--- config.mk ---
export PLATFORM = asap7
export DESIGN_NAME = ps2_host_tx
export DESIGN_NICKNAME = d
export VERILOG_FILES = /design/src/rtl/ps2_pkg.sv /design/src/rtl/ps2_line_sync.sv /design/src/rtl/ps2_host_tx.sv
export SDC_FILE = /design/constraint.sdc
export NUM_CORES = 1
export LEC_CHECK = 0
export ABC_AREA = 0
export ABC_CLOCK_PERIOD_IN_PS = 413
export BUFFER_PORTS_ARGS = -buffer_cell BUFx3_ASAP7_75t_R
export CAP_MARGIN = 20
export CORE_AREA = 1 1 10 10.2
export CORNER = TC
export DETAILED_ROUTE_END_ITERATION = 16
export DIE_AREA = 0 0 11 11.2
export GPL_ROUTABILITY_DRIVEN = 0
export PLACE_DENSITY_LB_ADDON = 0.08
export SLEW_MARGIN = 25
export SYNTH_ARGS = -nofsm -noshare
export SYNTH_HDL_FRONTEND = slang
export SYNTH_SLANG_ARGS = --single-unit
--- constraint.sdc ---
# times in ps, capacitances in fF
create_clock -name clk -period 413 [get_ports clk]
set_clock_uncertainty 15 [all_clocks]
set_input_delay 0 -clock clk [delete_from_list [all_inputs] [get_ports clk]]
set_output_delay 0 -clock clk [all_outputs]
set_load 5 [all_outputs]
--- src/rtl/ps2_pkg.sv ---
// Shared PS/2 definitions: host-transmit FSM states, frame constants and
// default timing values used by the host transmitter, receiver and board top.
package ps2_pkg;

  typedef enum logic [2:0] {
    ST_IDLE,
    ST_INHIBIT,
    ST_START,
    ST_SEND,
    ST_ACK,
    ST_WAIT_IDLE
  } ps2_tx_state_t;

  // Device clock falls that carry host bits: 8 data, parity, stop.
  localparam int   PS2_FRAME_FALLS    = 10;
  // Level the device drives on PS2_DATA to acknowledge a frame.
  localparam logic PS2_ACK            = 1'b0;

  // 100 us inhibit and 15 ms frame budget at a 100 kHz clk.
  localparam int   PS2_INHIBIT_CYCLES = 10;
  localparam int   PS2_TIMEOUT_CYCLES = 1500;

  // Odd parity bit: makes the total number of ones in data+parity odd.
  function automatic logic ps2_odd_parity(input logic [7:0] d);
    return ~^d;
  endfunction

endpackage

--- src/rtl/ps2_line_sync.sv ---
// Two-flop synchronizer for one raw PS/2 line plus a falling-edge strobe
// taken between the synchronized level and its one-cycle-old copy.
module ps2_line_sync (
  input  logic clk,
  input  logic rst,
  input  logic line_i,
  output logic level_o,
  output logic fall_o
);

  logic meta_q, sync_q, prev_q;

  // Idle PS/2 lines float high, so the chain resets to 1 to avoid a
  // spurious fall on the first cycles out of reset.
  always_ff @(posedge clk or negedge rst) begin
    if (!rst) begin
      meta_q <= 1'b1;
      sync_q <= 1'b1;
      prev_q <= 1'b1;
    end else begin
      meta_q <= line_i;
      sync_q <= meta_q;
      prev_q <= sync_q;
    end
  end

  assign level_o = sync_q;
  assign fall_o  = prev_q & ~sync_q;

endmodule

--- src/rtl/ps2_host_tx.sv ---
// Host-to-device PS/2 transmitter: inhibits the bus, issues a start bit,
// shifts out one byte with odd parity and stop, then collects the device ACK.
// Only open-drain output enables are produced; the board top builds the pads.
module ps2_host_tx
  import ps2_pkg::*;
#(
  parameter int INHIBIT_CYCLES = PS2_INHIBIT_CYCLES,
  parameter int TIMEOUT_CYCLES = PS2_TIMEOUT_CYCLES
) (
  input  logic       clk,
  input  logic       rst,
  input  logic       ps2_clk_in,
  input  logic       ps2_data_in,
  output logic       ps2_clk_oe,
  output logic       ps2_data_oe,
  input  logic       wr_en,
  input  logic [7:0] wr_data,
  output logic       busy,
  output logic       done,
  output logic       error
);

  localparam int CNT_MAX = (INHIBIT_CYCLES > TIMEOUT_CYCLES) ? INHIBIT_CYCLES : TIMEOUT_CYCLES;
  localparam int CNT_W   = $clog2(CNT_MAX + 1);

  ps2_tx_state_t    state_q;
  logic [CNT_W-1:0] cnt_q;
  logic [3:0]       bit_cnt_q;
  logic [9:0]       shreg_q;
  logic             ack_q;
  logic             clk_oe_q, data_oe_q, busy_q, done_q, error_q;

  logic clk_lvl, clk_fall, data_lvl, data_fall_unused;
  logic active_d, timeout_d;

  ps2_line_sync u_clk_sync (
    .clk    (clk),
    .rst    (rst),
    .line_i (ps2_clk_in),
    .level_o(clk_lvl),
    .fall_o (clk_fall)
  );

  ps2_line_sync u_data_sync (
    .clk    (clk),
    .rst    (rst),
    .line_i (ps2_data_in),
    .level_o(data_lvl),
    .fall_o (data_fall_unused)
  );

  // Frame budget runs from clock release until the bus returns idle.
  assign active_d  = (state_q == ST_START) || (state_q == ST_SEND) ||
                     (state_q == ST_ACK)   || (state_q == ST_WAIT_IDLE);
  assign timeout_d = active_d && (cnt_q == CNT_W'(TIMEOUT_CYCLES - 1));

  // Transmit FSM; every output is a register written here.
  always_ff @(posedge clk or negedge rst) begin
    if (!rst) begin
      state_q   <= ST_IDLE;
      cnt_q     <= '0;
      bit_cnt_q <= '0;
      shreg_q   <= '0;
      ack_q     <= 1'b0;
      clk_oe_q  <= 1'b0;
      data_oe_q <= 1'b0;
      busy_q    <= 1'b0;
      done_q    <= 1'b0;
      error_q   <= 1'b0;
    end else begin
      done_q  <= 1'b0;
      error_q <= 1'b0;
      if (active_d) cnt_q <= cnt_q + 1'b1;
      // Timeout is checked first so it beats a fall landing in the same cycle.
      if (timeout_d) begin
        state_q   <= ST_IDLE;
        cnt_q     <= '0;
        clk_oe_q  <= 1'b0;
        data_oe_q <= 1'b0;
        busy_q    <= 1'b0;
        error_q   <= 1'b1;
      end else begin
        case (state_q)
          ST_IDLE: begin
            if (wr_en) begin
              state_q  <= ST_INHIBIT;
              cnt_q    <= '0;
              clk_oe_q <= 1'b1;
              busy_q   <= 1'b1;
              shreg_q  <= {1'b1, ps2_odd_parity(wr_data), wr_data};
            end
          end
          ST_INHIBIT: begin
            cnt_q <= cnt_q + 1'b1;
            // Start bit overlaps the final inhibit cycle.
            if (cnt_q == CNT_W'(INHIBIT_CYCLES - 2)) data_oe_q <= 1'b1;
            if (cnt_q == CNT_W'(INHIBIT_CYCLES - 1)) begin
              state_q   <= ST_START;
              clk_oe_q  <= 1'b0;
              data_oe_q <= 1'b1;
              // Zeroed here so the START cycle is cycle 0 of the budget.
              cnt_q     <= '0;
            end
          end
          ST_START: begin
            bit_cnt_q <= '0;
            state_q   <= ST_SEND;
          end
          ST_SEND: begin
            if (clk_fall) begin
              data_oe_q <= ~shreg_q[0];
              shreg_q   <= shreg_q >> 1;
              bit_cnt_q <= bit_cnt_q + 1'b1;
              if (bit_cnt_q == 4'(PS2_FRAME_FALLS - 1)) state_q <= ST_ACK;
            end
          end
          ST_ACK: begin
            if (clk_fall) begin
              ack_q   <= data_lvl;
              state_q <= ST_WAIT_IDLE;
            end
          end
          ST_WAIT_IDLE: begin
            if (clk_lvl && data_lvl) begin
              state_q <= ST_IDLE;
              cnt_q   <= '0;
              busy_q  <= 1'b0;
              done_q  <= (ack_q == PS2_ACK);
              error_q <= (ack_q != PS2_ACK);
            end
          end
          default: begin
            state_q   <= ST_IDLE;
            clk_oe_q  <= 1'b0;
            data_oe_q <= 1'b0;
            busy_q    <= 1'b0;
          end
        endcase
      end
    end
  end

  assign ps2_clk_oe  = clk_oe_q;
  assign ps2_data_oe = data_oe_q;
  assign busy        = busy_q;
  assign done        = done_q;
  assign error       = error_q;

endmodule

==> flow_metrics.env, run 1 <==
export IMPL_status="finished, violations left"
export IMPL_violations="negative hold slack"
export IMPL_synth_distinct_cells=34
export IMPL_clkLatencyLatePin_ps=54
export IMPL_post_dp_cell_area_um2=39.8
export IMPL_routed_wl_um=666
export IMPL_criticalPathCategory="register to register"
export IMPL_crit_cells=6
export IMPL_netlist_area_um2=35.2
export IMPL_area_delta_synth_final_pct=24.7
export IMPL_cp_endpoint="shreg_q[4]"
export IMPL_num_io_pins=18
export IMPL_antenna_cells=0
export IMPL_post_route_util_pct=55.0
export IMPL_relSlewSlack_pct=40.4
export IMPL_ir_drop_v=0.00193
export IMPL_synth_ff_type="DFFASRHQNx1"
export IMPL_dieArea_um2=123
export IMPL_die_w_um=11
export IMPL_r2r_end="shreg_q[4]"
export IMPL_root_buffer="BUFx2"
export IMPL_grtUsagem4_pct=1.75
export IMPL_grt_util_m2_pct=15.7
export IMPL_timing_final_crit_share_pct=87.8
export IMPL_cp_start_kind="register"
export IMPL_clock_path_buffers=2
export IMPL_fmax_ghz=2.76
export IMPL_mostFrequentLayoutCells="BUFx2, DFFASRHQNx1, TIEHIx1"
export IMPL_cp_max_fo=12
export IMPL_synth_top_cell_area_share_pct=42.0
export IMPL_dr_total_vias=2648
export IMPL_hpwl_um=470
export IMPL_hold_class="primary input to async pin"
export IMPL_synth_largest_area_cell="DFFASRHQNx1"
export IMPL_drt_iter0_drc=68
export IMPL_slowest_delay_ps=92
export IMPL_grt_max_degree=40
export IMPL_setup_tns_ps=0
export IMPL_startpoint="state_q[2]"
export IMPL_grt_overflow=0
export IMPL_synth_warnings=1
export IMPL_drcViolationCount=0
export IMPL_async_flop_share_pct=100
export IMPL_crit_required_ps=436
export IMPL_dr_pass1_iters=4
export IMPL_tightestPinTransition_ps=191
export IMPL_slowest_stage="DFFASRHQNx1"
export IMPL_viasPerCell=6.37
export IMPL_layout_nets=362
export IMPL_core_area_um2=79.9
export IMPL_totalPowerFinal_w=0.000383
export IMPL_yosysSeqAreaShare_pct=42.0
export IMPL_worstPathArrival_ps=386
export IMPL_grt_pass1_vias=2484
export IMPL_routedWlPerCell_um=1.60
export IMPL_start_util_pct=44.1
export IMPL_power_leakage_nw=31.6
export IMPL_htree_levels=2
export IMPL_p_per_area_nw_per_um2=8710
export IMPL_grtUsagem3_pct=14.3
export IMPL_crit_buf_inv=1
export IMPL_fin_area_um2=43.9
export IMPL_rrSetupSlack_ps=50
export IMPL_cts_tree="built"
export IMPL_clock_sinks=39
export IMPL_rsz0062_at_grt="false"
export IMPL_fin_crit_ps=363
export IMPL_grt_usage_pct=6.86
export IMPL_cts_inserted_buffers=5
export IMPL_setup_viol=0
export IMPL_synth_avg_cell_area_um2=0.143
export IMPL_final_common_cell="BUFx2"
export IMPL_port_buffers=17
export IMPL_placement_rows=33
export IMPL_ys_top_cells_by_area="DFFASRHQNx1, OAI21x1, OA21x2"
export IMPL_grt_pass1_wl_um=1130
export IMPL_hold_ws_ps=-2.89
export IMPL_post_cts_setup_buffer_count=0
export IMPL_reg2reg_depth=6
export IMPL_synthCells=247
export IMPL_hold_violations=5
export IMPL_r2r_start="state_q[2]"
export IMPL_final_antenna_net_count=0
export IMPL_crit_path_end_kind="register"
export IMPL_fp_dieH_um=11.2
export IMPL_cts_clk_slew_worst_paths_ps=37
export IMPL_ys_seq_elements=39
export IMPL_slew_violations=0
export IMPL_cp_cell_sequence="XNOR2x1 > OR5x1 > AND4x2 > NOR2x2 > OAI21x1 > BUFx2"
export IMPL_cap_viol_max_count=0
export IMPL_drive_gt1_share_pct=37.7
export IMPL_crit_family="simple AND/OR/NAND/NOR gates"
export IMPL_busiest_layer="M2"
[what timing repair did]
item / 4_1_cts / 5_1_grt
hold endpoints to repair: 54 / 0
resized for setup: 0 / 0
hold buffers: 45 / 0
[layout make-up]
| type | count | area, µm² |
|---|---|---|
| timing repair buffer | 67 | 5.21 |
| inverter | 24 | 1.05 |
| tie | 39 | 1.71 |
| clock buffer | 7 | 0.744 |
| fill | 452 | 35.9 |
| tap | 66 | 1.92 |
| multi-input combinational | 173 | 18.5 |
| sequential | 39 | 14.8 |
| clock inverter | 1 | 0.0729 |
[cell usage after synthesis, types with 5 or more instances]
cell type / instances
OR2x2: 7
OAI21x1: 24
INVx1: 24
NOR2x1: 7
AO32x1: 5
AO21x1: 12
AND3x1: 9
OR3x1: 15
OA211x2: 9
OA21x2: 17
NAND2x1: 18
AND2x2: 10
DFFASRHQNx1: 39
AND4x1: 5
BUFx2: 6
XNOR2x2: 7
[per-stage QoR]
stage | cells | worst slack [ps]
after floorplan | 285 | 88.9
after global placement | 363 | 72.1
after detailed placement | 363 | 69.4
after CTS | 416 | 49.8
after global routing | 416 | 36.5
final | 416 | 50.2
[how the worst min path moves through the flow]
stage                startpoint                 end  slack, ps
global route              wr_en          shreg_q[9]          3
finish                      rst                done         -3
CTS                       wr_en          shreg_q[9]          2
detailed placement   ps2_clk_in   u_clk_sync.meta_q        -11
global placement    ps2_data_in  u_data_sync.meta_q        -11
floorplan                   rst  u_clk_sync.level_o        -42
[flip-flops by register name, indices dropped and copies added, names as in the netlist]
register,cells
u_clk_sync.prev_q,1
error,1
u_data_sync.meta_q,1
ps2_data_oe,1
ps2_clk_oe,1
done,1
state_q,3
u_data_sync.level_o,1
bit_cnt_q,4
shreg_q,10
u_clk_sync.meta_q,1
u_clk_sync.level_o,1
cnt_q,11
ack_q,1
busy,1
[power breakdown]
group	switching, W	total, W	leakage, nW	internal, W
Sequential	0.0000194	0.000135	6.25	0.000115
Combinational	0.0000955	0.000179	24.4	0.0000835
Clock	0.0000375	0.0000691	0.964	0.0000316
[worst register-to-register path: cells and delay by family, from the launching register on]
kind | cells | stage delay [ps]
compound gates | 1 | 22
simple gates | 3 | 145
xor+xnor | 1 | 52
buf+inv | 1 | 21
flops | 1 | 92
[kinds of logic (layout without fill, tap and decap cells)]
| family | count (synthesis) | after routing | synth area share (%) |
|---|---|---|---|
| buf+inv | 34 | 99 | 5.54 |
| other cells | 1 | 39 | 0.124 |
| compound gates | 77 | 77 | 25.1 |
| flops | 39 | 39 | 42.0 |
| simple gates | 88 | 88 | 23.6 |
| xor+xnor | 8 | 8 | 3.68 |
[metal layers]
| metal | wire length [µm] | part of all wire, % |
|---|---|---|
| M7 | 0 | 0 |
| M2 | 273 | 41 |
| M4 | 40 | 6.0 |
| M5 | 14 | 2.1 |
| M6 | 0 | 0 |
| M3 | 337 | 51 |
No activity file was read; power rests on OpenSTA's default activity.
==> inputs of run 2 (changes only) <==
--- a/config.mk
+++ b/config.mk
@@ -9,13 +9,14 @@
 export ABC_CLOCK_PERIOD_IN_PS = 413
 export BUFFER_PORTS_ARGS = -buffer_cell BUFx3_ASAP7_75t_R
 export CAP_MARGIN = 20
+export CELL_PAD_IN_SITES_DETAIL_PLACEMENT = 1
+export CELL_PAD_IN_SITES_GLOBAL_PLACEMENT = 1
 export CORE_AREA = 1 1 10 10.2
 export CORNER = TC
 export DETAILED_ROUTE_END_ITERATION = 16
 export DIE_AREA = 0 0 11 11.2
 export GPL_ROUTABILITY_DRIVEN = 0
 export PLACE_DENSITY_LB_ADDON = 0.08
-export SLEW_MARGIN = 25
 export SYNTH_ARGS = -nofsm -noshare
 export SYNTH_HDL_FRONTEND = slang
 export SYNTH_SLANG_ARGS = --single-unit
==> run 2 against run 1 <==
Against the previous run:
- the flow now finishes without violations
- die area unchanged
- design area fell by 0.86%
- critical path depth is 1 higher
- setup slack improved by 19 ps
==> flow_metrics.env, run 2 (synthesis results as in run 1) <==
export IMPL_root_buffer="BUFx2"
export IMPL_fmax_ghz=2.91
export IMPL_hold_violations=0
export IMPL_cts_inserted_buffers=5
export IMPL_placement_rows=33
export IMPL_cts_tree="built"
export IMPL_drt_iter0_drc=84
export IMPL_num_io_pins=18
export IMPL_clock_path_buffers=2
export IMPL_hold_class="primary input to async pin"
export IMPL_slew_violations=0
export IMPL_cp_max_fo=14
export IMPL_grt_pass1_wl_um=1230
export IMPL_pwr_share_clk_pct=15.0
export IMPL_routedWlPerCell_um=1.78
export IMPL_routed_wl_um=738
export IMPL_grt_pass1_vias=2579
export IMPL_antenna_cells=0
export IMPL_drcViolationCount=0
export IMPL_dieArea_um2=123
export IMPL_fin_crit_ps=344
export IMPL_grt_max_degree=40
export IMPL_dr_total_vias=2724
export IMPL_grt_usage_pct=7.70
export IMPL_cap_viol_max_count=0
export IMPL_rsz0062_at_grt="false"
export IMPL_power_leakage_nw=31.1
export IMPL_drive_gt1_share_pct=37.4
export IMPL_hpwl_um=507
export IMPL_dp_cells=363
export IMPL_relSlewSlack_pct=43.0
export IMPL_setup_viol=0
export IMPL_ir_drop_v=0.00227
export IMPL_power_frac_seq_pct=37.2
export IMPL_clkLatencyLatePin_ps=55
export IMPL_final_antenna_net_count=0
export IMPL_layout_cells_non_filler=414
export IMPL_mostFrequentLayoutCells="BUFx2, DFFASRHQNx1, TIEHIx1"
export IMPL_crit_required_ps=438
export IMPL_core_area_um2=79.9
export IMPL_cp_start_kind="register"
export IMPL_htree_levels=2
export IMPL_layout_nets=360
export IMPL_die_w_um=11
export IMPL_top_regs="cnt_q x11, shreg_q x10, bit_cnt_q x4"
export IMPL_timing_final_crit_share_pct=83.2
export IMPL_p_sw_share_pct=41.9
export IMPL_dr_pass1_iters=3
export IMPL_cts_resized=0
export IMPL_top_register="cnt_q"
export IMPL_crit_path_end_kind="register"
export IMPL_status="finished, final reports clean"
export IMPL_worstPathArrival_ps=368
export IMPL_combPwrFrac_pct=47.7
export IMPL_cts_clk_slew_worst_paths_ps=39
export IMPL_p_int_w=0.000213
export IMPL_viasPerCell=6.58
export IMPL_port_buffers=17
export IMPL_p_per_area_nw_per_um2=8430
export IMPL_start_util_pct=44.1
export IMPL_post_cts_setup_buffer_count=0
export IMPL_clock_sinks=39
export IMPL_criticalPathCategory="register to register"
export IMPL_fp_dieH_um=11.2
export IMPL_largest_register_ffs=11
export IMPL_grt_overflow=0
export IMPL_final_common_cell="BUFx2"
export IMPL_power_switching_w=0.000154
export IMPL_setup_tns_ps=0
export IMPL_area_delta_synth_final_pct=23.6
export IMPL_tightestPinTransition_ps=182
## run 2: cell types whose count changed in the layout (fill, tap and decap cells not counted), sizes merged
cell / before / now
INV: 25 / 26
BUF: 74 / 71
## run 2: worst paths after layout
kind | endpoint | depth (start not counted) | startpoint | slack (ps)
setup / recovery | shreg_q[1] | 7 | state_q[1] | 69
hold / removal | done | 4 | rst | 4
setup reg to reg | shreg_q[1] | 7 | state_q[1] | 69
hold reg to reg | u_clk_sync.level_o | 1 | u_clk_sync.meta_q | 30
max in group asynchronous | u_data_sync.meta_q | 4 | rst | 299
min in group clk | shreg_q[9] | 5 | wr_en | 5
## run 2: metal layers
layer / wire length (µm) / global-route usage [%] / up-vias / part of all wire [%]
M1: - / - / 1039 / -
M6: 0 / 0 / 0 / 0
M5: 17 / 1.79 / 0 / 2.3
M7: 0 / 0 / - / 0
M3: 392 / 16.5 / 120 / 53
M4: 45 / 1.53 / 16 / 6.1
M2: 283 / 17.4 / 1549 / 38
## run 2: worst max-delay path: stages, from the launching register on
cell and delay (ps):
DFFASRHQNx1 74, BUFx3 39, INVx1 19, AND2x2 29, AND4x2 60, NOR2x2 43, OAI21x1 22, BUFx2 22
## run 2: final cells by class
class	count	area, µm²
tie	39	1.71
clock inverter	2	0.146
sequential	39	14.8
multi-input combinational	173	18.5
timing repair buffer	65	5.06
inverter	24	1.05
tap	66	1.92
clock buffer	6	0.437
fill	586	36.3
## run 2: through the flow
stage          cell area, µm²  util [%]  setup slack (ps)  hold slack, ps  power, W
6_report                 43.6      54.5              69.5            4.40  0.000367
5_1_grt                  43.6      54.5              61.8            2.89  0.000382
4_1_cts                  43.6      54.5              75.2            1.35  0.000369
3_5_place_dp             39.8      49.9              90.1           -10.9  0.000302
3_3_place_gp             39.8      49.9              92.5           -11.0  0.000302
2_1_floorplan            36.9         -              88.9           -41.7  0.000276
## run 2: power groups by stage
stage,logic (W),clock network [W],registers [W]
6_report,0.000175,0.0000552,0.000137
5_1_grt,0.000184,0.0000589,0.000139
4_1_cts,0.000175,0.0000570,0.000137
3_5_place_dp,0.000163,0,0.000139
3_3_place_gp,0.000162,0,0.000140
2_1_floorplan,0.000141,0,0.000135
## run 2: what timing repair did
| action | CTS | global route |
|---|---|---|
| endpoints found under the hold margin | 54 | 0 |
| setup endpoints to repair | 0 | 0 |
| hold buffers | 43 | 0 |
==> inputs of run 3 (changes only) <==
--- a/config.mk
+++ b/config.mk
@@ -6,15 +6,15 @@
 export NUM_CORES = 1
 export LEC_CHECK = 0
 export ABC_AREA = 0
-export ABC_CLOCK_PERIOD_IN_PS = 413
+export ABC_CLOCK_PERIOD_IN_PS = 280
 export BUFFER_PORTS_ARGS = -buffer_cell BUFx3_ASAP7_75t_R
 export CAP_MARGIN = 20
 export CELL_PAD_IN_SITES_DETAIL_PLACEMENT = 1
 export CELL_PAD_IN_SITES_GLOBAL_PLACEMENT = 1
-export CORE_AREA = 1 1 10 10.2
+export CORE_AREA = 1 1 10.1 10.3
 export CORNER = TC
 export DETAILED_ROUTE_END_ITERATION = 16
-export DIE_AREA = 0 0 11 11.2
+export DIE_AREA = 0 0 11.1 11.3
 export GPL_ROUTABILITY_DRIVEN = 0
 export PLACE_DENSITY_LB_ADDON = 0.08
 export SYNTH_ARGS = -nofsm -noshare
==> constraint.sdc (replaced) <==
# times in ps, capacitances in fF
create_clock -name clk -period 280 [get_ports clk]
set_clock_uncertainty 15 [all_clocks]
set_input_delay 0 -clock clk [delete_from_list [all_inputs] [get_ports clk]]
set_output_delay 0 -clock clk [all_outputs]
set_load 5 [all_outputs]
==> run 3 against run 2 <==
Against the previous run:
- the run now ends with negative setup slack unresolved
- global-route usage grew 0.79 points
- utilization grew 4.2 points
- register-to-register slack worse by 87 ps
- final cell count grew 12%
- fmax grew 15%
- total power increased by 65%
- setup slack got worse by 87 ps
- sequential share of layout area fell by 3.7 points
- via count up 5.7%
- critical path type unchanged
- critical endpoint is now busy
==> flow_metrics.env, run 3 (synthesis results as in run 1) <==
export IMPL_hpwl_um=567
export IMPL_core_area_um2=83.3
export IMPL_hold_class="primary input to async pin"
export IMPL_htree_levels=2
export IMPL_p_per_area_nw_per_um2=12400
export IMPL_relSlewSlack_pct=41.4
export IMPL_fmax_ghz=3.36
export IMPL_timing_final_crit_share_pct=106
export IMPL_dr_pass1_iters=2
export IMPL_tightestPinTransition_ps=187
export IMPL_p_int_w=0.000361
export IMPL_dr_total_vias=2879
export IMPL_cts_inserted_buffers=5
export IMPL_power_switching_w=0.000246
export IMPL_placement_rows=34
export IMPL_crit_required_ps=303
export IMPL_antenna_cells=0
export IMPL_routedLengthm2_um=327
export IMPL_ir_drop_v=0.00350
export IMPL_cts_clk_slew_worst_paths_ps=44
export IMPL_mostFrequentLayoutCells="BUFx3, BUFx2, DFFASRHQNx1, TIEHIx1, OAI21x1"
export IMPL_wl_m4_um=40
export IMPL_root_buffer="BUFx2"
export IMPL_power_frac_seq_pct=32.2
export IMPL_cp_cell_sequence="OR4x1 > OR5x1 > BUFx6f > AND3x1 > OAI22x1 > AO32x1"
export IMPL_grt_max_degree=40
export IMPL_port_buffers=17
export IMPL_start_util_pct=42.3
export IMPL_violations="negative setup slack"
export IMPL_grt_overflow=0
export IMPL_setup_viol=29
export IMPL_post_route_util_pct=58.7
export IMPL_area_delta_synth_final_pct=38.7
export IMPL_largest_register_ffs=11
export IMPL_finalWorstSetupSlack_ps=-17.9
export IMPL_worstPathArrival_ps=321
export IMPL_fillers=627
export IMPL_num_io_pins=18
export IMPL_cts_tree="built"
export IMPL_criticalPathCategory="register to register"
export IMPL_wl_m3_um=446
export IMPL_fin_area_um2=48.9
export IMPL_r2r_start="cnt_q[10]"
export IMPL_dieArea_um2=125
export IMPL_startpoint="cnt_q[10]"
export IMPL_grt_pass1_vias=2882
export IMPL_final_common_cell="BUFx3"
export IMPL_status="finished, violations left"
export IMPL_p_sw_share_pct=40.5
export IMPL_post_dp_cell_area_um2=43.4
export IMPL_rsz0062_at_grt="true"
export IMPL_slew_violations=0
export IMPL_fp_dieH_um=11.3
export IMPL_drcViolationCount=0
export IMPL_drive_gt1_share_pct=46.7
export IMPL_layout_nets=406
export IMPL_crit_family="simple AND/OR/NAND/NOR gates"
export IMPL_hold_violations=0
export IMPL_die_w_um=11.1
export IMPL_slowest_delay_ps=77
export IMPL_power_leakage_nw=41.4
export IMPL_final_antenna_net_count=0
export IMPL_hold_ws_ps=0.890
export IMPL_top_regs="cnt_q x11, shreg_q x10, bit_cnt_q x4"
export IMPL_cp_max_fo=7
export IMPL_cap_viol_max_count=0
export IMPL_clkLatencyLatePin_ps=57
export IMPL_viasPerCell=6.23
export IMPL_cp_start_kind="register"
export IMPL_drt_iter0_drc=47
export IMPL_area_sequential_um2=14.8
export IMPL_clock_sinks=39
export IMPL_multiInputGateArea_um2=19.3
export IMPL_grt_pass1_wl_um=1360
export IMPL_fin_crit_ps=298
export IMPL_clock_path_buffers=2
export IMPL_routedWlPerCell_um=1.80
export IMPL_grt_usage_pct=8.49
export IMPL_crit_path_end_kind="register"
export IMPL_routed_wl_um=831
export IMPL_combPwrFrac_pct=51.8
export IMPL_top_register="cnt_q"
export IMPL_slowest_stage="DFFASRHQNx1"
export IMPL_crit_buf_inv=1
export IMPL_pwr_share_clk_pct=15.9
run 3: repair_timing:
item                                   in CTS  in global routing
setup endpoints to repair                  30                 30
endpoints found under the hold margin      54                  0
setup buffers                              10                  3
hold buffers                               40                  0
gates resized for setup                     8                  1
pin swaps                                  21                 10
gates cloned                                2                  0
run 3: layout make-up:
class	count	area share, %
clock inverter	2	0.358
inverter	24	2.24
sequential	39	30.2
timing repair buffer	109	19.0
tie	39	3.49
tap	68	4.06
clock buffer	6	1.16
multi-input combinational	175	39.4
run 3: per-layer routing:
layer | share of wire, % | vias up | global-route usage [%]
M1 | - | 1135 | -
M2 | 39 | 1623 | 18.2
M3 | 54 | 103 | 19.2
M4 | 4.8 | 18 | 1.71
M5 | 2.0 | 0 | 1.77
M6 | 0 | 0 | 0
M7 | 0 | - | 0
run 3: tightest hold or removal path, stage by stage:
cell   delay, ps
BUFx2         13
BUFx2         16
BUFx3         15
BUFx2         73
run 3: power by group through the flow:
stage | combinational (W) | sequential [W] | clock, W
after floorplan | 0.000208 | 0.000199 | 0
after global placement | 0.000280 | 0.000202 | 0
after detailed placement | 0.000283 | 0.000202 | 0
after CTS | 0.000308 | 0.000196 | 0.0000980
after global routing | 0.000329 | 0.000198 | 0.000102
final | 0.000315 | 0.000196 | 0.0000966
run 3: path summary, 6_finish.rpt:
path / endpoint / slack (ps) / cells after the start
setup / recovery: busy / -18 / 6
hold / removal: ack_q / 0.9 / 4
hold reg to reg: u_data_sync.level_o / 29 / 1
min in group clk: u_clk_sync.meta_q / 5 / 6
max in group asynchronous: u_clk_sync.meta_q / 172 / 4
setup reg to reg: busy / -18 / 6
run 3: through the flow:
step           TNS, ps  setup slack (ps)  instances  total power [W]
2_1_floorplan     -536             -42.9        285         0.000407
3_5_place_dp      -449             -28.9        400         0.000485
5_1_grt           -494             -27.6        462         0.000629
3_3_place_gp      -411             -26.6        400         0.000483
6_report          -272             -17.9        462         0.000607
4_1_cts           -218             -18.5        459         0.000602
